Note: the PDK is modified. The flow below ran on IHP SG13G2 with a modified .lib file, in which the cells' delays, pin capacitances and power were randomly rescaled. The results are therefore not those of the original IHP SG13G2. The other PDK files (.lef, .gds, wire RC) are unchanged.

===== src/rtl/id_ex_pipe_reg_if.sv =====
// ID/EX pipeline register bus.
// Groups the decode-side inputs (stall, flush, valid, control groups, operands)
// and the registered execute-side outputs of id_ex_pipe_reg.
// master: decode/hazard side that drives the stage inputs and observes outputs.
// slave : the pipeline register itself.
interface id_ex_pipe_reg_if #(
    parameter int DATA_W = 32,
    parameter int REG_W  = 5,
    parameter int WB_W   = 2,
    parameter int M_W    = 3,
    parameter int EX_W   = 4,
    parameter int CNT_W  = 16
);
    // Hazard / handshake controls
    logic              stall;
    logic              flush;
    logic              in_valid;

    // Decode-stage inputs
    logic [WB_W-1:0]   ctlwb_out;
    logic [M_W-1:0]    ctlm_out;
    logic [EX_W-1:0]   ctlex_out;
    logic [DATA_W-1:0] npc;
    logic [DATA_W-1:0] readdat1;
    logic [DATA_W-1:0] readdat2;
    logic [DATA_W-1:0] signext_out;
    logic [REG_W-1:0]  instr_2016;
    logic [REG_W-1:0]  instr_1511;

    // Registered execute-stage outputs
    logic [WB_W-1:0]   wb_ctlout;
    logic [M_W-1:0]    m_ctlout;
    logic [EX_W-1:0]   ex_ctlout;
    logic [DATA_W-1:0] npcout;
    logic [DATA_W-1:0] rdata1out;
    logic [DATA_W-1:0] rdata2out;
    logic [DATA_W-1:0] s_extendout;
    logic [REG_W-1:0]  instrout_2016;
    logic [REG_W-1:0]  instrout_1511;
    logic              valid_out;
    logic [CNT_W-1:0]  stall_cnt;

    modport master (
        output stall, flush, in_valid,
        output ctlwb_out, ctlm_out, ctlex_out,
        output npc, readdat1, readdat2, signext_out, instr_2016, instr_1511,
        input  wb_ctlout, m_ctlout, ex_ctlout,
        input  npcout, rdata1out, rdata2out, s_extendout, instrout_2016, instrout_1511,
        input  valid_out, stall_cnt
    );

    modport slave (
        input  stall, flush, in_valid,
        input  ctlwb_out, ctlm_out, ctlex_out,
        input  npc, readdat1, readdat2, signext_out, instr_2016, instr_1511,
        output wb_ctlout, m_ctlout, ex_ctlout,
        output npcout, rdata1out, rdata2out, s_extendout, instrout_2016, instrout_1511,
        output valid_out, stall_cnt
    );
endinterface


===== src/rtl/id_ex_pipe_reg.sv =====
// ID/EX pipeline register for the pipelined MIPS datapath.
// Captures WB/M/EX control, next PC, both read operands, the sign-extended
// immediate and the rt/rd fields each rising edge, with stall (hold), flush
// (bubble), a valid bit and a saturating stall-cycle counter.
// Per-edge priority: reset > flush > stall > load.
// Optional macro IDEX_FLUSH_ZERO_DATA_EN: when defined, flush also clears the
// data fields; otherwise flush clears only control and valid, and data holds.
module id_ex_pipe_reg #(
    parameter int DATA_W = 32,
    parameter int REG_W  = 5,
    parameter int WB_W   = 2,
    parameter int M_W    = 3,
    parameter int EX_W   = 4,
    parameter int CNT_W  = 16
) (
    input  logic           clk,
    input  logic           rst_n,
    id_ex_pipe_reg_if.slave if_idex
);
    logic [WB_W-1:0]   r_wb;
    logic [M_W-1:0]    r_m;
    logic [EX_W-1:0]   r_ex;
    logic [DATA_W-1:0] r_npc;
    logic [DATA_W-1:0] r_rdata1;
    logic [DATA_W-1:0] r_rdata2;
    logic [DATA_W-1:0] r_sext;
    logic [REG_W-1:0]  r_rt;
    logic [REG_W-1:0]  r_rd;
    logic              r_valid;
    logic [CNT_W-1:0]  r_stall_cnt;

    // A non-valid instruction enters as a bubble: its control is forced to zero
    // so nothing downstream writes registers or memory.
    logic [WB_W-1:0]   w_wb_ld;
    logic [M_W-1:0]    w_m_ld;
    logic [EX_W-1:0]   w_ex_ld;
    logic              w_cnt_sat;
    logic              w_cnt_inc;

    assign w_wb_ld   = if_idex.in_valid ? if_idex.ctlwb_out : '0;
    assign w_m_ld    = if_idex.in_valid ? if_idex.ctlm_out  : '0;
    assign w_ex_ld   = if_idex.in_valid ? if_idex.ctlex_out : '0;
    assign w_cnt_sat = (r_stall_cnt == {CNT_W{1'b1}});
    // Only genuine stall cycles are counted; a flush in the same cycle wins.
    assign w_cnt_inc = if_idex.stall && !if_idex.flush && !w_cnt_sat;

    // Stage register: reset, then flush, then stall (hold), then load.
    // NOTE: reset is sampled on the clock edge only, so it lives inside the
    // edge-triggered branch; all state uses non-blocking assignments so every
    // register sees pre-edge values regardless of statement order.
    always_ff @(posedge clk) begin
        if (!rst_n) begin
            r_wb     <= '0;
            r_m      <= '0;
            r_ex     <= '0;
            r_npc    <= '0;
            r_rdata1 <= '0;
            r_rdata2 <= '0;
            r_sext   <= '0;
            r_rt     <= '0;
            r_rd     <= '0;
            r_valid  <= 1'b0;
        end else if (if_idex.flush) begin
            r_wb     <= '0;
            r_m      <= '0;
            r_ex     <= '0;
            r_valid  <= 1'b0;
`ifdef IDEX_FLUSH_ZERO_DATA_EN
            r_npc    <= '0;
            r_rdata1 <= '0;
            r_rdata2 <= '0;
            r_sext   <= '0;
            r_rt     <= '0;
            r_rd     <= '0;
`else
            // Data fields hold; zero control already makes the bubble a NOP.
`endif
        end else if (!if_idex.stall) begin
            r_wb     <= w_wb_ld;
            r_m      <= w_m_ld;
            r_ex     <= w_ex_ld;
            r_npc    <= if_idex.npc;
            r_rdata1 <= if_idex.readdat1;
            r_rdata2 <= if_idex.readdat2;
            r_sext   <= if_idex.signext_out;
            r_rt     <= if_idex.instr_2016;
            r_rd     <= if_idex.instr_1511;
            r_valid  <= if_idex.in_valid;
        end
    end

    // Saturating count of stall cycles since reset.
    always_ff @(posedge clk) begin
        if (!rst_n) begin
            r_stall_cnt <= '0;
        end else if (w_cnt_inc) begin
            r_stall_cnt <= r_stall_cnt + 1'b1;
        end
    end

    assign if_idex.wb_ctlout     = r_wb;
    assign if_idex.m_ctlout      = r_m;
    assign if_idex.ex_ctlout     = r_ex;
    assign if_idex.npcout        = r_npc;
    assign if_idex.rdata1out     = r_rdata1;
    assign if_idex.rdata2out     = r_rdata2;
    assign if_idex.s_extendout   = r_sext;
    assign if_idex.instrout_2016 = r_rt;
    assign if_idex.instrout_1511 = r_rd;
    assign if_idex.valid_out     = r_valid;
    assign if_idex.stall_cnt     = r_stall_cnt;
endmodule


===== src/flat_wrapper.sv =====
// flat-port wrapper written by rule: the top's interface ports become plain ports
module id_ex_pipe_reg_flat 
#(
    parameter int DATA_W = 32,
    parameter int REG_W  = 5,
    parameter int WB_W   = 2,
    parameter int M_W    = 3,
    parameter int EX_W   = 4,
    parameter int CNT_W  = 16
)
  (clk, rst_n, if_idex_stall, if_idex_flush, if_idex_in_valid, if_idex_ctlwb_out, if_idex_ctlm_out, if_idex_ctlex_out, if_idex_npc, if_idex_readdat1, if_idex_readdat2, if_idex_signext_out, if_idex_instr_2016, if_idex_instr_1511, if_idex_wb_ctlout, if_idex_m_ctlout, if_idex_ex_ctlout, if_idex_npcout, if_idex_rdata1out, if_idex_rdata2out, if_idex_s_extendout, if_idex_instrout_2016, if_idex_instrout_1511, if_idex_valid_out, if_idex_stall_cnt);
  id_ex_pipe_reg_if #(.DATA_W(DATA_W), .REG_W(REG_W), .WB_W(WB_W), .M_W(M_W), .EX_W(EX_W), .CNT_W(CNT_W)) if_idex_i ();
  input  logic clk;
  input  logic rst_n;
  input wire logic [$bits(if_idex_i.stall)-1:0] if_idex_stall;
  input wire logic [$bits(if_idex_i.flush)-1:0] if_idex_flush;
  input wire logic [$bits(if_idex_i.in_valid)-1:0] if_idex_in_valid;
  input wire logic [$bits(if_idex_i.ctlwb_out)-1:0] if_idex_ctlwb_out;
  input wire logic [$bits(if_idex_i.ctlm_out)-1:0] if_idex_ctlm_out;
  input wire logic [$bits(if_idex_i.ctlex_out)-1:0] if_idex_ctlex_out;
  input wire logic [$bits(if_idex_i.npc)-1:0] if_idex_npc;
  input wire logic [$bits(if_idex_i.readdat1)-1:0] if_idex_readdat1;
  input wire logic [$bits(if_idex_i.readdat2)-1:0] if_idex_readdat2;
  input wire logic [$bits(if_idex_i.signext_out)-1:0] if_idex_signext_out;
  input wire logic [$bits(if_idex_i.instr_2016)-1:0] if_idex_instr_2016;
  input wire logic [$bits(if_idex_i.instr_1511)-1:0] if_idex_instr_1511;
  output wire logic [$bits(if_idex_i.wb_ctlout)-1:0] if_idex_wb_ctlout;
  output wire logic [$bits(if_idex_i.m_ctlout)-1:0] if_idex_m_ctlout;
  output wire logic [$bits(if_idex_i.ex_ctlout)-1:0] if_idex_ex_ctlout;
  output wire logic [$bits(if_idex_i.npcout)-1:0] if_idex_npcout;
  output wire logic [$bits(if_idex_i.rdata1out)-1:0] if_idex_rdata1out;
  output wire logic [$bits(if_idex_i.rdata2out)-1:0] if_idex_rdata2out;
  output wire logic [$bits(if_idex_i.s_extendout)-1:0] if_idex_s_extendout;
  output wire logic [$bits(if_idex_i.instrout_2016)-1:0] if_idex_instrout_2016;
  output wire logic [$bits(if_idex_i.instrout_1511)-1:0] if_idex_instrout_1511;
  output wire logic [$bits(if_idex_i.valid_out)-1:0] if_idex_valid_out;
  output wire logic [$bits(if_idex_i.stall_cnt)-1:0] if_idex_stall_cnt;
  assign if_idex_i.stall = if_idex_stall;
  assign if_idex_i.flush = if_idex_flush;
  assign if_idex_i.in_valid = if_idex_in_valid;
  assign if_idex_i.ctlwb_out = if_idex_ctlwb_out;
  assign if_idex_i.ctlm_out = if_idex_ctlm_out;
  assign if_idex_i.ctlex_out = if_idex_ctlex_out;
  assign if_idex_i.npc = if_idex_npc;
  assign if_idex_i.readdat1 = if_idex_readdat1;
  assign if_idex_i.readdat2 = if_idex_readdat2;
  assign if_idex_i.signext_out = if_idex_signext_out;
  assign if_idex_i.instr_2016 = if_idex_instr_2016;
  assign if_idex_i.instr_1511 = if_idex_instr_1511;
  assign if_idex_wb_ctlout = if_idex_i.wb_ctlout;
  assign if_idex_m_ctlout = if_idex_i.m_ctlout;
  assign if_idex_ex_ctlout = if_idex_i.ex_ctlout;
  assign if_idex_npcout = if_idex_i.npcout;
  assign if_idex_rdata1out = if_idex_i.rdata1out;
  assign if_idex_rdata2out = if_idex_i.rdata2out;
  assign if_idex_s_extendout = if_idex_i.s_extendout;
  assign if_idex_instrout_2016 = if_idex_i.instrout_2016;
  assign if_idex_instrout_1511 = if_idex_i.instrout_1511;
  assign if_idex_valid_out = if_idex_i.valid_out;
  assign if_idex_stall_cnt = if_idex_i.stall_cnt;
  id_ex_pipe_reg #(.DATA_W(DATA_W), .REG_W(REG_W), .WB_W(WB_W), .M_W(M_W), .EX_W(EX_W), .CNT_W(CNT_W)) u_core (.clk(clk), .rst_n(rst_n), .if_idex(if_idex_i));
endmodule

===== config.mk =====
export PLATFORM = ihp-sg13g2
export DESIGN_NAME = id_ex_pipe_reg_flat
export DESIGN_NICKNAME = d
export VERILOG_FILES = /design/src/rtl/id_ex_pipe_reg_if.sv /design/src/rtl/id_ex_pipe_reg.sv /design/src/flat_wrapper.sv
export SDC_FILE = /design/constraint.sdc
export NUM_CORES = 1
export LEC_CHECK = 0
export ABC_AREA = 1
export ABC_CLOCK_PERIOD_IN_PS = 2100
export BUFFER_PORTS_ARGS = -buffer_cell sg13g2_buf_4
export CAP_MARGIN = 20
export CORE_MARGIN = 24
export CORE_UTILIZATION = 49
export CTS_CLUSTER_DIAMETER = 100
export CTS_CLUSTER_SIZE = 8
export DETAILED_ROUTE_END_ITERATION = 6
export LIB_FILES = /design/modified/sg13g2_stdcell_typ_1p20V_25C.lib
export PLACE_DENSITY = 0.82
export SKIP_CTS_REPAIR_TIMING = 1
export SYNTH_ARGS = -nofsm -noshare
export SYNTH_HDL_FRONTEND = slang
export SYNTH_SLANG_ARGS = --single-unit

===== constraint.sdc =====
create_clock -name clk -period 2.1 [get_ports clk]
set_input_delay 0.315 -clock clk [delete_from_list [all_inputs] [get_ports clk]]
set_output_delay 0.315 -clock clk [all_outputs]
set_load 0.02 [all_outputs]

===== ihp-sg13g2_excerpts/config.mk =====
# Some lines of ihp-sg13g2/config.mk
# A value set with ?= is a default, which the design's own settings replace.
export DONT_USE_CELLS += \
sg13g2_lgcp_1 \
sg13g2_sighold \
sg13g2_slgcp_1 \
sg13g2_dfrbp_2
export IO_PLACER_V ?= Metal2
export IO_PLACER_H ?= Metal3
export CORE_MARGIN ?= 17.5
export PLACE_DENSITY ?= 0.65
export MIN_ROUTING_LAYER    ?= Metal2
export MAX_ROUTING_LAYER    ?= Metal5

===== ihp-sg13g2_excerpts/tech.lef =====
# Some lines of ihp-sg13g2/lef/sg13g2_tech.lef
LAYER Metal1
  TYPE ROUTING ;
  DIRECTION HORIZONTAL ;
  PITCH 0.42 ;
  WIDTH 0.16 ;
END Metal1
LAYER Metal2
  TYPE ROUTING ;
  DIRECTION VERTICAL ;
  PITCH 0.48 ;
  WIDTH 0.20 ;
END Metal2
LAYER Metal3
  TYPE ROUTING ;
  DIRECTION HORIZONTAL ;
  PITCH 0.42 ;
  WIDTH 0.20 ;
END Metal3
LAYER Metal4
  TYPE ROUTING ;
  DIRECTION VERTICAL ;
  PITCH 0.48 ;
  WIDTH 0.20 ;
END Metal4
LAYER Metal5
  TYPE ROUTING ;
  DIRECTION HORIZONTAL ;
  PITCH 0.42 ;
  WIDTH 0.20 ;
END Metal5
# Some lines of ihp-sg13g2/lef/sg13g2_stdcell.lef
SITE CoreSite
  CLASS CORE ;
  SIZE 0.48 BY 3.78 ;
END CoreSite

===== ihp-sg13g2_excerpts/setRC.tcl =====
# Some lines of ihp-sg13g2/setRC.tcl
# Resistance in kohm and capacitance in pF, per um of wire. Final timing uses extracted values instead.
set_layer_rc -layer Metal2 -resistance 2.53519E-03 -capacitance 1.69121E-04
set_layer_rc -layer Metal3 -resistance 1.54329E-03 -capacitance 1.82832E-04
set_layer_rc -layer Metal4 -resistance 6.31424E-04 -capacitance 1.66454E-04
set_layer_rc -layer Metal5 -resistance 6.84051E-04 -capacitance 8.57431E-05
set_wire_rc -signal -resistance 2.07259E-03 -capacitance 1.73072E-04
set_wire_rc -clock -resistance 2.48603E-03 -capacitance 1.44812E-04

===== ihp-sg13g2_excerpts/modified/cells.lib =====
/* modified .lib (not the original values) */
/* Excerpt of the modified library that the flow read. Cells: for some kinds of gate, the type with
   the most instances after synthesis (run 1). It also covers part of the worst setup path after
   synthesis (run 1). Some of that path's arcs have their delay table, with only the index points
   near the path's slews and loads. Further tables are examples, with their first few index points
   only. Other cells, attributes and tables are omitted. */
/* /design/modified/sg13g2_stdcell_typ_1p20V_25C.lib (modified) */
library (sg13g2_stdcell_typ_1p20V_25C) {
  delay_model : table_lookup;
  capacitive_load_unit (1,pf);
  leakage_power_unit : "1pW";
  time_unit : "1ns";
  voltage_unit : "1V";
  input_threshold_pct_fall : 50;
  input_threshold_pct_rise : 50;
  nom_voltage : 1.2;
  output_threshold_pct_fall : 50;
  output_threshold_pct_rise : 50;
  slew_lower_threshold_pct_fall : 20;
  slew_lower_threshold_pct_rise : 20;
  slew_upper_threshold_pct_fall : 80;
  slew_upper_threshold_pct_rise : 80;
  power_lut_template (POWER_7x7ds1) {
    variable_1 : input_transition_time;
    variable_2 : total_output_net_capacitance;
  }
  lu_table_template (TIMING_DELAY_7x7ds1) {
    variable_1 : input_net_transition;
    variable_2 : total_output_net_capacitance;
  }
  power_lut_template (passive_POWER_7x1ds1) {
    variable_1 : input_transition_time;
  }
  cell (sg13g2_a21oi_2) {
    area : 14.5152;
    pin (Y) {
      direction : "output";
      function : "!((A1*A2)+B1)";
      timing () {
        related_pin : "A1";
        timing_sense : negative_unate;
        timing_type : combinational;
        cell_fall (TIMING_DELAY_7x7ds1) {
          index_1 ("0.0186, 0.0966, 0.174");
          index_2 ("0.001, 0.0468");
          values ( \
            "0.0346507, 0.128284", \
            "0.0611749, 0.168634", \
            "0.0774387, 0.203989" \
          );
        }
      }
    }
    pin (A1) {
      direction : "input";
      capacitance : 0.005348;
      rise_capacitance : 0.00529746;
      fall_capacitance : 0.00539852;
    }
    pin (A2) {
      direction : "input";
      capacitance : 0.00559386;
      rise_capacitance : 0.00567765;
      fall_capacitance : 0.00551006;
    }
    pin (B1) {
      direction : "input";
      capacitance : 0.0051889;
      rise_capacitance : 0.00531912;
      fall_capacitance : 0.00505868;
    }
  }
  cell (sg13g2_a22oi_1) {
    area : 10.8486;
    cell_leakage_power : 111.092;
    pin (Y) {
      direction : "output";
      function : "!((A1*A2)+(B1*B2))";
    }
    pin (A1) {
      direction : "input";
      capacitance : 0.00285532;
      rise_capacitance : 0.00283412;
      fall_capacitance : 0.00287652;
    }
    pin (A2) {
      direction : "input";
      capacitance : 0.00284803;
      rise_capacitance : 0.0028953;
      fall_capacitance : 0.00280078;
    }
    pin (B1) {
      direction : "input";
      capacitance : 0.00279484;
      rise_capacitance : 0.00292105;
      fall_capacitance : 0.00266864;
    }
    pin (B2) {
      direction : "input";
      capacitance : 0.00277416;
      rise_capacitance : 0.00283249;
      fall_capacitance : 0.00271584;
    }
  }
  cell (sg13g2_buf_1) {
    area : 7.2576;
    cell_leakage_power : 94.8726;
    pin (X) {
      direction : "output";
      function : "A";
      internal_power () {
        related_pin : "A";
        rise_power (POWER_7x7ds1) {
          index_1 ("0.0186, 0.0966, 0.174");
          index_2 ("0.001, 0.0234");
          values ( \
            "0.00702874, 0.00753304", \
            "0.00669495, 0.00710831", \
            "0.00674168, 0.00704491" \
          );
        }
      }
    }
    pin (A) {
      direction : "input";
      capacitance : 0.00190125;
      rise_capacitance : 0.00192589;
      fall_capacitance : 0.0018766;
    }
  }
  cell (sg13g2_buf_8) {
    area : 23.5872;
    pin (X) {
      direction : "output";
      function : "A";
      timing () {
        related_pin : "A";
        timing_sense : positive_unate;
        timing_type : combinational;
        cell_fall (TIMING_DELAY_7x7ds1) {
          index_1 ("0.0966, 0.174");
          index_2 ("0.001, 0.1872, 0.312");
          values ( \
            "0.153303, 0.255435, 0.310175", \
            "0.191154, 0.296597, 0.35136" \
          );
        }
      }
    }
    pin (A) {
      direction : "input";
      capacitance : 0.00719526;
      rise_capacitance : 0.00731543;
      fall_capacitance : 0.00707508;
    }
  }
  cell (sg13g2_dfrbpq_1) {
    area : 48.9888;
    cell_leakage_power : 479.885;
    pin (Q) {
      direction : "output";
      function : "IQ";
      timing () {
        related_pin : "CLK";
        timing_sense : non_unate;
        timing_type : rising_edge;
        cell_rise (TIMING_DELAY_7x7ds1) {
          index_1 ("0.0186, 0.0966, 0.174");
          index_2 ("0.0234, 0.039");
          values ( \
            "0.23928, 0.286062", \
            "0.280478, 0.327385", \
            "0.30807, 0.354965" \
          );
        }
      }
    }
    pin (CLK) {
      direction : "input";
      capacitance : 0.0034621;
      rise_capacitance : 0.00371169;
      fall_capacitance : 0.00317091;
      internal_power () {
        rise_power (passive_POWER_7x1ds1) {
          index_1 ("0.0186, 0.0966");
          values ( \
            "0.0167911, 0.016204" \
          );
        }
      }
    }
    pin (D) {
      direction : "input";
      capacitance : 0.00177452;
      rise_capacitance : 0.00176191;
      fall_capacitance : 0.00178715;
    }
    pin (RESET_B) {
      direction : "input";
      capacitance : 0.00635832;
      rise_capacitance : 0.00637074;
      fall_capacitance : 0.00634798;
    }
    ff (IQ,IQN) {
      clear : "RESET_B'";
      clocked_on : "CLK";
      next_state : "D";
    }
  }
  cell (sg13g2_inv_1) {
    area : 5.4432;
    cell_leakage_power : 50.4026;
    pin (Y) {
      direction : "output";
      function : "!(A)";
      timing () {
        related_pin : "A";
        timing_sense : negative_unate;
        timing_type : combinational;
        cell_rise (TIMING_DELAY_7x7ds1) {
          index_1 ("0.0186, 0.0966");
          index_2 ("0.001, 0.0234, 0.039");
          values ( \
            "0.0228268, 0.0942356, 0.142232", \
            "0.0442151, 0.141391, 0.1913" \
          );
        }
      }
    }
    pin (A) {
      direction : "input";
      capacitance : 0.00301082;
      rise_capacitance : 0.00306516;
      fall_capacitance : 0.0029565;
    }
  }
  cell (sg13g2_nand2_1) {
    area : 7.2576;
    cell_leakage_power : 49.5598;
    pin (Y) {
      direction : "output";
      function : "!(A*B)";
    }
    pin (A) {
      direction : "input";
      capacitance : 0.00303023;
      rise_capacitance : 0.00307402;
      fall_capacitance : 0.00298643;
    }
    pin (B) {
      direction : "input";
      capacitance : 0.00312703;
      rise_capacitance : 0.00325083;
      fall_capacitance : 0.00300321;
    }
  }
  cell (sg13g2_nand2_2) {
    area : 10.8864;
    pin (Y) {
      direction : "output";
      function : "!(A*B)";
      timing () {
        related_pin : "A";
        timing_sense : negative_unate;
        timing_type : combinational;
        cell_fall (TIMING_DELAY_7x7ds1) {
          index_1 ("0.174, 0.3294");
          index_2 ("0.001, 0.0468");
          values ( \
            "0.0755743, 0.257304", \
            "0.0954194, 0.328021" \
          );
        }
      }
    }
    pin (A) {
      direction : "input";
      capacitance : 0.0058712;
      rise_capacitance : 0.00596843;
      fall_capacitance : 0.00577398;
    }
    pin (B) {
      direction : "input";
      capacitance : 0.00599879;
      rise_capacitance : 0.00624993;
      fall_capacitance : 0.00574765;
    }
  }
  cell (sg13g2_nand3_1) {
    area : 9.072;
    pin (Y) {
      direction : "output";
      function : "!(A*B*C)";
      timing () {
        related_pin : "A";
        timing_sense : negative_unate;
        timing_type : combinational;
        cell_fall (TIMING_DELAY_7x7ds1) {
          index_1 ("0.0186, 0.0966, 0.174");
          index_2 ("0.001, 0.0234, 0.039");
          values ( \
            "0.054912, 0.225304, 0.341633", \
            "0.0867757, 0.271351, 0.388343", \
            "0.107042, 0.315411, 0.434718" \
          );
        }
      }
    }
    pin (A) {
      direction : "input";
      capacitance : 0.00302376;
      rise_capacitance : 0.00306153;
      fall_capacitance : 0.00298599;
    }
    pin (B) {
      direction : "input";
      capacitance : 0.00315996;
      rise_capacitance : 0.00327066;
      fall_capacitance : 0.00304927;
    }
    pin (C) {
      direction : "input";
      capacitance : 0.00312813;
      rise_capacitance : 0.00325526;
      fall_capacitance : 0.00300099;
    }
  }
  cell (sg13g2_nor2_1) {
    area : 7.2576;
    cell_leakage_power : 48.9249;
    pin (Y) {
      direction : "output";
      function : "!(A+B)";
      internal_power () {
        related_pin : "B";
        rise_power (POWER_7x7ds1) {
          index_1 ("0.0186, 0.0966, 0.174");
          index_2 ("0.001, 0.0234, 0.039");
          values ( \
            "0.0021685, 0.0025741, 0.00257653", \
            "0.00208752, 0.0023282, 0.00236268", \
            "0.00223711, 0.00230673, 0.00232521" \
          );
        }
      }
    }
    pin (A) {
      direction : "input";
      capacitance : 0.00334475;
      rise_capacitance : 0.0033134;
      fall_capacitance : 0.0033761;
    }
    pin (B) {
      direction : "input";
      capacitance : 0.00321097;
      rise_capacitance : 0.00329205;
      fall_capacitance : 0.00312987;
    }
  }
  cell (sg13g2_nor3_1) {
    area : 9.072;
    pin (Y) {
      direction : "output";
      function : "!(A+B+C)";
      timing () {
        related_pin : "C";
        timing_sense : negative_unate;
        timing_type : combinational;
        cell_rise (TIMING_DELAY_7x7ds1) {
          index_1 ("0.0186, 0.0966, 0.174");
          index_2 ("0.001, 0.0234");
          values ( \
            "0.0489233, 0.227754", \
            "0.0711359, 0.253935", \
            "0.085794, 0.280926" \
          );
        }
      }
    }
    pin (A) {
      direction : "input";
      capacitance : 0.00331208;
      rise_capacitance : 0.00326714;
      fall_capacitance : 0.003357;
    }
    pin (B) {
      direction : "input";
      capacitance : 0.00332449;
      rise_capacitance : 0.00331392;
      fall_capacitance : 0.00333507;
    }
    pin (C) {
      direction : "input";
      capacitance : 0.00318864;
      rise_capacitance : 0.0032738;
      fall_capacitance : 0.00310347;
    }
  }
  cell (sg13g2_nor4_2) {
    area : 21.7728;
    pin (Y) {
      direction : "output";
      function : "!(A+B+C+D)";
      timing () {
        related_pin : "D";
        timing_sense : negative_unate;
        timing_type : combinational;
        cell_rise (TIMING_DELAY_7x7ds1) {
          index_1 ("0.0966, 0.174, 0.3294, 0.6408");
          index_2 ("0.001, 0.0468");
          values ( \
            "0.0770181, 0.325323", \
            "0.0929249, 0.349624", \
            "0.115174, 0.400847", \
            "0.14783, 0.492428" \
          );
        }
      }
    }
    pin (A) {
      direction : "input";
      capacitance : 0.00633477;
      rise_capacitance : 0.00626159;
      fall_capacitance : 0.00640794;
    }
    pin (B) {
      direction : "input";
      capacitance : 0.00628888;
      rise_capacitance : 0.00626979;
      fall_capacitance : 0.00630795;
    }
    pin (C) {
      direction : "input";
      capacitance : 0.00623927;
      rise_capacitance : 0.00627017;
      fall_capacitance : 0.00620837;
    }
    pin (D) {
      direction : "input";
      capacitance : 0.00608737;
      rise_capacitance : 0.00629055;
      fall_capacitance : 0.00588419;
    }
  }
  cell (sg13g2_tiehi) {
    area : 7.2576;
    cell_leakage_power : 29.6137;
    pin (L_HI) {
      direction : "output";
      function : "1";
    }
  }
  cell (sg13g2_xnor2_1) {
    area : 14.5152;
    cell_leakage_power : 95.4358;
    pin (Y) {
      direction : "output";
      function : "!(A^B)";
      timing () {
        related_pin : "A";
        timing_sense : non_unate;
        timing_type : combinational;
        cell_rise (TIMING_DELAY_7x7ds1) {
          index_1 ("0.0186, 0.0966, 0.174");
          index_2 ("0.001, 0.0234, 0.039");
          values ( \
            "0.0859458, 0.294536, 0.436628", \
            "0.129462, 0.345361, 0.488029", \
            "0.156495, 0.38926, 0.53316" \
          );
        }
      }
    }
    pin (A) {
      direction : "input";
      capacitance : 0.0059591;
      rise_capacitance : 0.00599428;
      fall_capacitance : 0.00592392;
    }
    pin (B) {
      direction : "input";
      capacitance : 0.00539361;
      rise_capacitance : 0.00541619;
      fall_capacitance : 0.00537103;
    }
  }
}

Results with the modified .lib:
==> Use of the excerpt's cells after synthesis (run 1) <==
{ "synth_cells_by_type": {"columns": ["cell_type", "n", "area_um2"], "rows": [
  ["nor2_1", 313, 2271.6],
  ["nor3_1", 171, 1551.3],
  ["dfrbpq_1", 164, 8034.2],
  ["buf_1", 52, 377.4],
  ["inv_1", 17, 92.5],
  ["a22oi_1", 9, 97.6],
  ["xnor2_1", 5, 72.6],
  ["nor4_2", 3, 65.3],
  ["nand2_1", 3, 21.8],
  ["nand2_2", 2, 21.8],
  ["buf_8", 1, 23.6],
  ["a21oi_2", 1, 14.5],
  ["nand3_1", 1, 9.1],
  ["tiehi", 1, 7.3],
  ["types not in the excerpt (5)", 17, 168.7],
  ["all cells", 760, 12829.3]
]} }

==> Slew, load and delay along the worst setup path after synthesis (run 1) <==
OpenSTA, ideal clock, no wires.
{ "synth_launch": {"kind": "register to register", "launch_clk_at_ns": 0.0000} }
{ "synth_path_arcs": {"columns": ["cell_type", "pins", "edge_in_out", "input_transition_ns", "load_cap_pF", "cell_delay_ns"], "rows": [
  ["dfrbpq_1", "CLK -> Q", "rise -> rise", 0.0000, 0.0379, 0.2730],
  ["nand2_2", "A -> Y", "rise -> fall", 0.1742, 0.0144, 0.1287],
  ["nor4_2", "D -> Y", "fall -> rise", 0.0990, 0.0146, 0.1516],
  ["nand3_1", "A -> Y", "rise -> fall", 0.1676, 0.0173, 0.2557],
  ["nor4_2", "D -> Y", "fall -> rise", 0.2250, 0.0147, 0.1797],
  ["nand2_2", "A -> Y", "rise -> fall", 0.1816, 0.0204, 0.1547],
  ["nor4_2", "D -> Y", "fall -> rise", 0.1212, 0.0116, 0.1404],
  ["a21oi_2", "A1 -> Y", "rise -> fall", 0.1489, 0.0286, 0.1447],
  ["buf_8", "A -> X", "fall -> fall", 0.1133, 0.0311, 0.1781],
  ["nor3_1", "C -> Y", "fall -> rise", 0.0465, 0.0033, 0.0755],
  ["nor3_1", "B -> Y", "rise -> fall", 0.0868, 0.0018, 0.0483]
]} }
{ "synth_path_end": {"arrival_time_ns": 1.7303, "required_time_ns": 1.9608, "slack_ns": 0.2304} }

Results with the modified .lib:
==> results.json, run 1 <==
{
  "finClkSkew_ns": 0.005047,
  "drive_above_1_share": 0.2615,
  "num_vias": 8479,
  "hold_ws_ns": -0.004395,
  "synth_compound_area_frac": 0.01298,
  "vias_per_cell": 5.714,
  "gr-total-overflow": 0,
  "muxShareOfSynthArea": 0,
  "wirelength_mm": 48.16,
  "antenna_found_initial": 0,
  "fin_nets": 1634,
  "setup.worst_path.class": "input pin to register",
  "rrSetupSlack_ns": 0.21,
  "peakVddDrop_mv": 7.561,
  "reg2reg_to": "u_core.if_idex.stall_cnt[2]",
  "drt-pass1-iter-count": 5,
  "taps": 0,
  "crit_chain": "dlygate4sd3_1 -> buf_4 -> nor2_1 -> buf_1 -> buf_1 -> buf_1 -> nor2_1 -> nor3_1",
  "io_pins": 316,
  "clk_pin_slew_worst_paths_ns": 0.05,
  "final_cell_count_no_fill": 1484,
  "drc": 0,
  "portBuffers": 315,
  "synth_simple_gate_area_share": 0.3138,
  "synth_cells": 760,
  "cts_tree": "built",
  "grtUsageTotal": 0.1066,
  "grt_pass1_vias": 7137,
  "critPathSlowestCell": "dlygate4sd3_1",
  "cp_slowest_stage_delay_ns": 0.56,
  "cap_violations": 0,
  "root_buffer": "buf_8",
  "synth_xor_area_frac": 0.007920,
  "fin_ws_ns": 0.09382,
  "initialDrtViolationCount": 787,
  "dpl.cell_count": 1282,
  "rsz0062_at_grt": "no",
  "critPathLaunchType": "input pin",
  "min_to": "u_core.if_idex.rdata1out[23]",
  "path_max_fanout": 8,
  "row_count": 42,
  "synthDistinctLibCells": 19,
  "critPathCaptureType": "register",
  "ys_warn_count": 1,
  "clock_sinks": 164,
  "initial_utilization": 0.4996,
  "die_height_um": 209.8,
  "clk_latency_ns": 0.57,
  "yosysSeqAreaShare": 0.6262,
  "synth_comb_area_leader": "simple AND/OR/NAND/NOR gates",
  "cp_common_cell": "buf_1",
  "hp-class": "input pin to register",
  "final.period_utilization": 0.9553,
  "fin_crit_ns": 2.006,
  "clockBufferDepth": 3,
  "synth_seq_cells": 164,
  "outcome": "finished with violations",
  "fp.coreArea_um2": 25680,
  "grt_pass1_wl_mm": 52.94,
  "die-area_um2": 44020,
  "area_growth_syn_to_layout_pct": 78.55,
  "hold_depth": 3,
  "diodes": 0,
  "fmax_ghz": 0.4985,
  "violations": "negative hold slack, max-fanout violations",
  "p_per_area_nw_per_um2": 525.1,
  "hold_violations": 1,
  "power.static_leakage_nw": 346.4,
  "place_ws_ns": 0.2418,
  "mostFrequentLayoutCells": "buf_4, nor2_1, nor3_1",
  "final_common_cell": "buf_4",
  "rr_worst_depth": 11,
  "arrival_ns": 2.40,
  "grt_max_degree": 17,
  "dp.final_hpwl_mm": 29.29,
  "min_from": "if_idex_readdat1[23]",
  "wl_per_cell_um": 32.45,
  "synthesis.area_um2": 12830,
  "antenna_left": 0,
  "globalplace.congestion": 0.5895,
  "fanout_violations": 1,
  "worst_slew_pin_slew_ns": 0.3221,
  "timing.setup.tns_ns": 0,
  "relSlewSlack": 0.8715,
  "critPathRequiredTime_ns": 2.50,
  "htreeDepth": 5,
  "reg2reg_from": "u_core.if_idex.stall_cnt[0]",
  "cts_buffers": 49,
  "finalSetupViolations": 0,
  "final_max_slew_viol_count": 0,
  "synth_area_per_cell_um2": 16.88,
  "die_w_um": 209.8
}
-- report_power, final --
| part | internal [W] | switching [W] | total (W) |
|---|---|---|---|
| logic | 0.000676 | 0.000535 | 0.00121 |
| clock network | 0.00288 | 0.00113 | 0.00400 |
| registers | 0.00673 | 0.0000871 | 0.00682 |
-- Yosys cell counts --
cell,n,area (um2)
a21oi_1,6,54.43
a21oi_2,1,14.52
a22oi_1,9,97.64
buf_1,52,377.4
buf_8,1,23.59
dfrbpq_1,164,8034
inv_1,17,92.53
nand2_1,3,21.77
nand2_2,2,21.77
nand3_1,1,9.072
nand4_1,1,10.89
nor2_1,313,2272
nor2_2,1,10.89
nor2b_1,7,63.50
nor3_1,171,1551
nor4_2,3,65.32
tiehi,1,7.258
xnor2_1,5,72.58
xor2_1,2,29.03
-- metal layers --
layer / GRT usage / wire, um
Metal2: 0.2773 / 26140
Metal3: 0.1591 / 18370
Metal5: 0 / 11
Metal4: 0.003258 / 3641
-- state kept, by name (all words and copies together), names as in the netlist --
signal	cells
u_core.if_idex.wb_ctlout	2
u_core.if_idex.s_extendout	32
u_core.if_idex.ex_ctlout	4
u_core.if_idex.stall_cnt	16
u_core.if_idex.instrout_2016	5
u_core.if_idex.m_ctlout	3
u_core.if_idex.instrout_1511	5
u_core.if_idex.rdata1out	32
u_core.if_idex.npcout	32
u_core.if_idex.valid_out	1
u_core.if_idex.rdata2out	32
-- kinds of logic (layout without fill, tap and decap cells) --
kind of cell           after synthesis  after routing
other                                1            164
XOR/XNOR                             7              7
flip-flops                         164            164
AND/OR/NAND/NOR                    502            502
AO/OA/AOI/OAI                       16             16
buffers and inverters               70            631
-- final cells by class --
class                           instances  area (um2)
Timing Repair Buffer                  561        7733
Inverter                               17       92.53
Clock buffer                           53        1562
Fill cell                             666        2774
Multi-Input combinational cell        525        4295
Sequential cell                       164        8034
Tie cell                              164        1190
-- stage by stage --
| stage | utilization | cell area [um2] | power, W |
|---|---|---|---|
| after CTS | 0.7972 | 20470 | 0.01168 |
| final | 0.8920 | 22910 | 0.01203 |
| after global placement | 0.7364 | 18910 | 0.007801 |
| after floorplan | - | 14010 | 0.007252 |
| after global routing | 0.8920 | 22910 | 0.01226 |
| after detailed placement | 0.7364 | 18910 | 0.007820 |
-- worst max path at each step --
stage | from | endpoint | slack [ns] | depth (start not counted)
CTS | u_core.if_idex.stall_cnt[0] | u_core.if_idex.stall_cnt[2] | 0.22 | 11
finish | if_idex_stall | u_core.if_idex.s_extendout[0] | 0.09 | 8
global route | if_idex_stall | u_core.if_idex.s_extendout[0] | 0.007 | 8
floorplan | u_core.if_idex.stall_cnt[0] | u_core.if_idex.stall_cnt[1] | 0.23 | 10
detailed placement | if_idex_stall | u_core.if_idex.rdata2out[15] | 0.24 | 7
global placement | u_core.if_idex.stall_cnt[0] | u_core.if_idex.stall_cnt[2] | 0.32 | 10
-- worst max-delay path, delay by kind of cell --
family                 cells  cell delay [ns]
and+or+nand+nor            3             0.41
buffers and inverters      5             1.68
(Power assumes the default switching activity.)
==> run 2, diff against run 1 <==
PLACE_DENSITY = 0.87   (was 0.82)
Results with the modified .lib:
==> run 2 against run 1 <==
Net effect:
- the flow finishes with violations (max-fanout violations)
- design area about the same
- first-iteration DRC count increased by 9.5%
- worst setup slack lost 0.016 ns
- clock skew increased by 0.0065 ns
- clock power about the same
- critical endpoint is now u_core.if_idex.stall_cnt[13]
- sequential power is essentially flat
==> results.json, run 2 (same netlist as run 1, synthesis figures left out) <==
{
  "outcome": "finished with violations",
  "violations": "max-fanout violations",
  "root_buffer": "buf_8",
  "rrSetupSlack_ns": 0.08,
  "diodes": 0,
  "die-area_um2": 44020,
  "initial_utilization": 0.4996,
  "finalSetupViolations": 0,
  "hold_violations": 0,
  "drt-pass1-iter-count": 5,
  "grt_pass1_wl_mm": 53.99,
  "hold_ws_ns": 0.08791,
  "p_sw_w": 0.001781,
  "reg2reg_from": "u_core.if_idex.stall_cnt[1]",
  "p_per_area_nw_per_um2": 526.3,
  "critPathSlowestCell": "dfrbpq_1",
  "power.static_leakage_nw": 348.2,
  "gr-total-overflow": 0,
  "cts_tree": "built",
  "final_max_slew_viol_count": 0,
  "critPathTopFamily": "simple AND/OR/NAND/NOR gates",
  "clk_pin_slew_worst_paths_ns": 0.05,
  "setup.worst_path.class": "register to register",
  "min_to": "u_core.if_idex.stall_cnt[15]",
  "clk_latency_ns": 0.58,
  "fanout_violations": 1,
  "clock_sinks": 164,
  "cts_buffers": 49,
  "fmax_ghz": 0.4945,
  "relSlewSlack": 0.8613,
  "comb_power_share": 0.101,
  "min_from": "if_idex_flush",
  "path_max_fanout": 6,
  "pwr-share-clk": 0.334,
  "drive_above_1_share": 0.2577,
  "critPathCaptureType": "register",
  "cp_common_cell": "nor4_2",
  "hold_depth": 4,
  "power.internal_w": 0.01028,
  "initialDrtViolationCount": 862,
  "taps": 0,
  "portBuffers": 315,
  "arrival_ns": 2.46,
  "io_pins": 316,
  "peakVddDrop_mv": 7.011,
  "p_seq_frac": 0.565,
  "swShare": 0.1476,
  "drc": 0,
  "grtUsageTotal": 0.1088,
  "area_growth_syn_to_layout_pct": 78.63,
  "htreeDepth": 5,
  "die_w_um": 209.8,
  "globalplace.congestion": 0.5968,
  "critPathBufInv": 1,
  "cp_slowest_stage_delay_ns": 0.26,
  "final.period_utilization": 0.9630,
  "finClkSkew_ns": 0.01152,
  "antenna_found_initial": 0,
  "worst_slew_pin_slew_ns": 0.3478,
  "dp.final_hpwl_mm": 29.53,
  "startpoint": "u_core.if_idex.stall_cnt[1]",
  "grt_pass1_vias": 7103,
  "critPathLaunchType": "register",
  "fin_nets": 1636,
  "reg2reg_to": "u_core.if_idex.stall_cnt[13]",
  "row_count": 42,
  "rr_worst_depth": 11,
  "antenna_left": 0,
  "wirelength_mm": 50.17,
  "wl_per_cell_um": 33.76,
  "num_vias": 8784,
  "mostFrequentLayoutCells": "buf_4, nor2_1, nor3_1",
  "die_height_um": 209.8,
  "cap_violations": 0,
  "fp.coreArea_um2": 25680,
  "total_power_w": 0.01206,
  "vias_per_cell": 5.911,
  "clockBufferDepth": 3,
  "hp-class": "input pin to register",
  "fin_crit_ns": 2.022,
  "critPathRequiredTime_ns": 2.54,
  "crit_chain": "nand2_2 -> nor4_2 -> nand3_1 -> nor4_2 -> nand2_2 -> nor4_2 -> a21oi_2 -> buf_2 -> nor3_1 -> nor2_1 -> nor2b_1",
  "grt_max_degree": 17,
  "final_common_cell": "buf_4"
}
run 2: final cells by class:
type | count | area, um2
sequential | 164 | 8034
timing repair buffer | 563 | 7737
multi-input combinational | 525 | 4302
fill | 638 | 2763
clock buffer | 53 | 1562
tie | 164 | 1190
inverter | 17 | 92.53
run 2: power by group through the flow:
stage	Sequential, W	Combinational, W	Clock (W)
after floorplan	0.00698	0.000276	0
after CTS	0.00680	0.000939	0.00395
after global routing	0.00682	0.00129	0.00417
final	0.00681	0.00122	0.00403
after detailed placement	0.00689	0.000932	0
after global placement	0.00688	0.000913	0
run 2: metrics by stage:
| stage | area (um2) | setup TNS, ns | setup WS [ns] | std cells | utilization |
|---|---|---|---|---|---|
| 2_1_floorplan | 14010 | 0 | 0.2304 | 923 | - |
| 3_3_place_gp | 18860 | 0 | 0.2636 | 1277 | 0.7343 |
| 3_5_place_dp | 18860 | 0 | 0.1225 | 1277 | 0.7343 |
| 4_1_cts | 20420 | 0 | 0.1084 | 1330 | 0.7951 |
| 5_1_grt | 22920 | -0.2664 | -0.07974 | 1486 | 0.8924 |
| 6_report | 22920 | 0 | 0.07766 | 1486 | 0.8924 |
run 2: worst register-to-register path, stage delays in order, from the launching register on:
cell and delay, ns:
dfrbpq_1 0.26, nand2_2 0.13, nor4_2 0.11, nand3_1 0.19
nor4_2 0.22, nand2_2 0.16, nor4_2 0.19, a21oi_2 0.15
buf_2 0.23, nor3_1 0.12, nor2_1 0.06, nor2b_1 0.07
run 2: worst max path at each step:
stage | to | cells past startpoint | slack [ns]
6_report | u_core.if_idex.stall_cnt[13] | 11 | 0.08
5_1_grt | u_core.if_idex.stall_cnt[12] | 11 | -0.08
4_1_cts | u_core.if_idex.stall_cnt[8] | 11 | 0.11
3_5_place_dp | u_core.if_idex.stall_cnt[8] | 11 | 0.12
3_3_place_gp | u_core.if_idex.stall_cnt[8] | 11 | 0.26
2_1_floorplan | u_core.if_idex.stall_cnt[1] | 10 | 0.23
run 2: routing by layer:
layer	vias to the layer above	wire, um	GRT usage
Metal4	8	4829	0.002863
Metal5	-	39	0
Metal1	3894	-	-
Metal3	556	18150	0.1572
Metal2	4326	27160	0.2903
==> run 3, diff against run 2 <==
ABC_CLOCK_PERIOD_IN_PS = 1900   (was 2100)
CORE_ASPECT_RATIO = 0.5   (was not set)
clock period = 1.9 ns   (was 2.1 ns; I/O delays follow)
Results with the modified .lib:
==> run 3 against run 2 <==
Net effect:
- the run ends with max-fanout violations, negative setup slack unresolved
- maximum frequency shrank 6.4%
- non-clock buffer count up 5
- design area up 0.32%
- via count up 5.0%
- first-iteration DRC count grew 36%
- worst setup slack got worse by 0.34 ns
- combinational power is 14% higher
- critical endpoint unchanged
==> results.json, run 3 (same netlist as run 1, synthesis figures left out) <==
{
  "antenna_found_initial": 0,
  "area_growth_syn_to_layout_pct": 79.20,
  "hold_violations": 0,
  "fin_ws_ns": -0.2596,
  "wl_per_cell_um": 36.52,
  "row_count": 29,
  "initialDrtViolationCount": 1174,
  "power.internal_w": 0.01137,
  "dp.final_hpwl_mm": 31.23,
  "outcome": "finished with violations",
  "finClkSkew_ns": 0.006907,
  "final.period_utilization": 1.137,
  "htreeDepth": 5,
  "wirelength_mm": 54.45,
  "fillCellCount": 558,
  "wl_metal2_mm": 29.92,
  "drt-pass1-iter-count": 5,
  "route.top_layer_used": "Metal5",
  "critPathCaptureType": "register",
  "clock_sinks": 164,
  "swShare": 0.1518,
  "clockBufferDepth": 3,
  "timing.setup.tns_ns": -3.217,
  "clk_latency_ns": 0.57,
  "root_buffer": "buf_8",
  "grt_max_degree": 17,
  "fin_crit_ns": 2.160,
  "hp-class": "input pin to register",
  "wl_metal3_mm": 16.68,
  "grt_pass1_vias": 7239,
  "die-area_um2": 44960,
  "rrSetupSlack_ns": -0.26,
  "comb_power_share": 0.103,
  "vias_per_cell": 6.186,
  "mostFrequentLayoutCells": "buf_4, nor2_1, nor3_1",
  "critPathRequiredTime_ns": 2.32,
  "fin_nets": 1641,
  "die_w_um": 276.8,
  "die_height_um": 162.4,
  "pwr-share-clk": 0.334,
  "metal4_length_mm": 7.754,
  "final_common_cell": "buf_4",
  "drive_above_1_share": 0.2609,
  "finalSetupViolations": 16,
  "p_seq_frac": 0.562,
  "grtUsageTotal": 0.1120,
  "p_sw_w": 0.002034,
  "finalInstanceArea_um2": 22990,
  "peakVddDrop_mv": 7.435,
  "diodes": 0,
  "grt_pass1_wl_mm": 56.75,
  "violations": "max-fanout violations, negative setup slack",
  "setup.worst_path.class": "register to register",
  "final_max_slew_viol_count": 0,
  "fp.coreArea_um2": 25050,
  "gr-total-overflow": 0,
  "drc": 0,
  "io_pins": 316,
  "dpl_cell_area_um2": 18910,
  "num_vias": 9224,
  "worst_slew_pin_slew_ns": 0.3630,
  "cts_buffers": 49,
  "cts_tree": "built",
  "critPathLaunchType": "register",
  "utilization": 0.9179,
  "relSlewSlack": 0.8552,
  "clk_pin_slew_worst_paths_ns": 0.05,
  "antenna_left": 0,
  "power.static_leakage_nw": 330.4,
  "globalplace.congestion": 0.5628,
  "cap_violations": 0,
  "taps": 0,
  "arrival_ns": 2.58,
  "path_max_fanout": 6,
  "place_ws_ns": 0.08692,
  "initial_utilization": 0.5122,
  "p_per_area_nw_per_um2": 582.9,
  "fanout_violations": 1,
  "portBuffers": 315,
  "fmax_ghz": 0.4630
}
[run 3: cell types whose count changed in the layout (fill, tap and decap cells not counted)]
cell	delta
buf_1	-1
buf_2	+3
buf_4	+2
buf_8	+1
[run 3: path summary, 6_finish.rpt]
path                               start                      endpoint  cells past startpoint
max          u_core.if_idex.stall_cnt[2]  u_core.if_idex.stall_cnt[13]                     11
min reg2reg  u_core.if_idex.rdata1out[5]   u_core.if_idex.rdata1out[5]                      2
max reg2reg  u_core.if_idex.stall_cnt[2]  u_core.if_idex.stall_cnt[13]                     11
min                     if_idex_in_valid   u_core.if_idex.wb_ctlout[0]                      4
[run 3: metrics by stage]
stage	cells	hold WS [ns]	total power, W
floorplan	923	0.3599	0.008016
global placement	1283	0.3074	0.008617
detailed placement	1283	0.3113	0.008651
CTS	1336	-0.1047	0.01294
global route	1491	0.04355	0.01362
finish	1491	0.07223	0.01340
[run 3: worst max-delay path, stage by stage (launching register included)]
cell	delay, ns
dfrbpq_1	0.27
inv_1	0.14
nor4_2	0.19
nand3_1	0.22
nor4_2	0.19
nand2_2	0.18
nor4_2	0.19
a21oi_2	0.14
buf_4	0.19
nor3_1	0.12
nor2_1	0.07
nor2b_1	0.11
[run 3: layout make-up]
type / count / area, um2 / share of cell area
sequential: 164 / 8034 / 0.3495
inverter: 17 / 92.53 / 0.004025
timing repair buffer: 568 / 7809 / 0.3397
multi-input combinational: 525 / 4302 / 0.1871
tie: 164 / 1190 / 0.05177
clock buffer: 53 / 1562 / 0.06795
[run 3: metal layers]
| metal | vias up | track usage |
|---|---|---|
| Metal4 | 24 | 0.007485 |
| Metal1 | 3911 | - |
| Metal5 | - | 0 |
| Metal3 | 837 | 0.1305 |
| Metal2 | 4452 | 0.3358 |
[run 3: power groups by stage]
stage / clock network (W) / registers [W] / logic, W
finish: 0.00448 / 0.00754 / 0.00139
global placement: 0 / 0.00760 / 0.00101
global route: 0.00462 / 0.00754 / 0.00146
CTS: 0.00437 / 0.00752 / 0.00105
detailed placement: 0 / 0.00761 / 0.00104
floorplan: 0 / 0.00771 / 0.000305
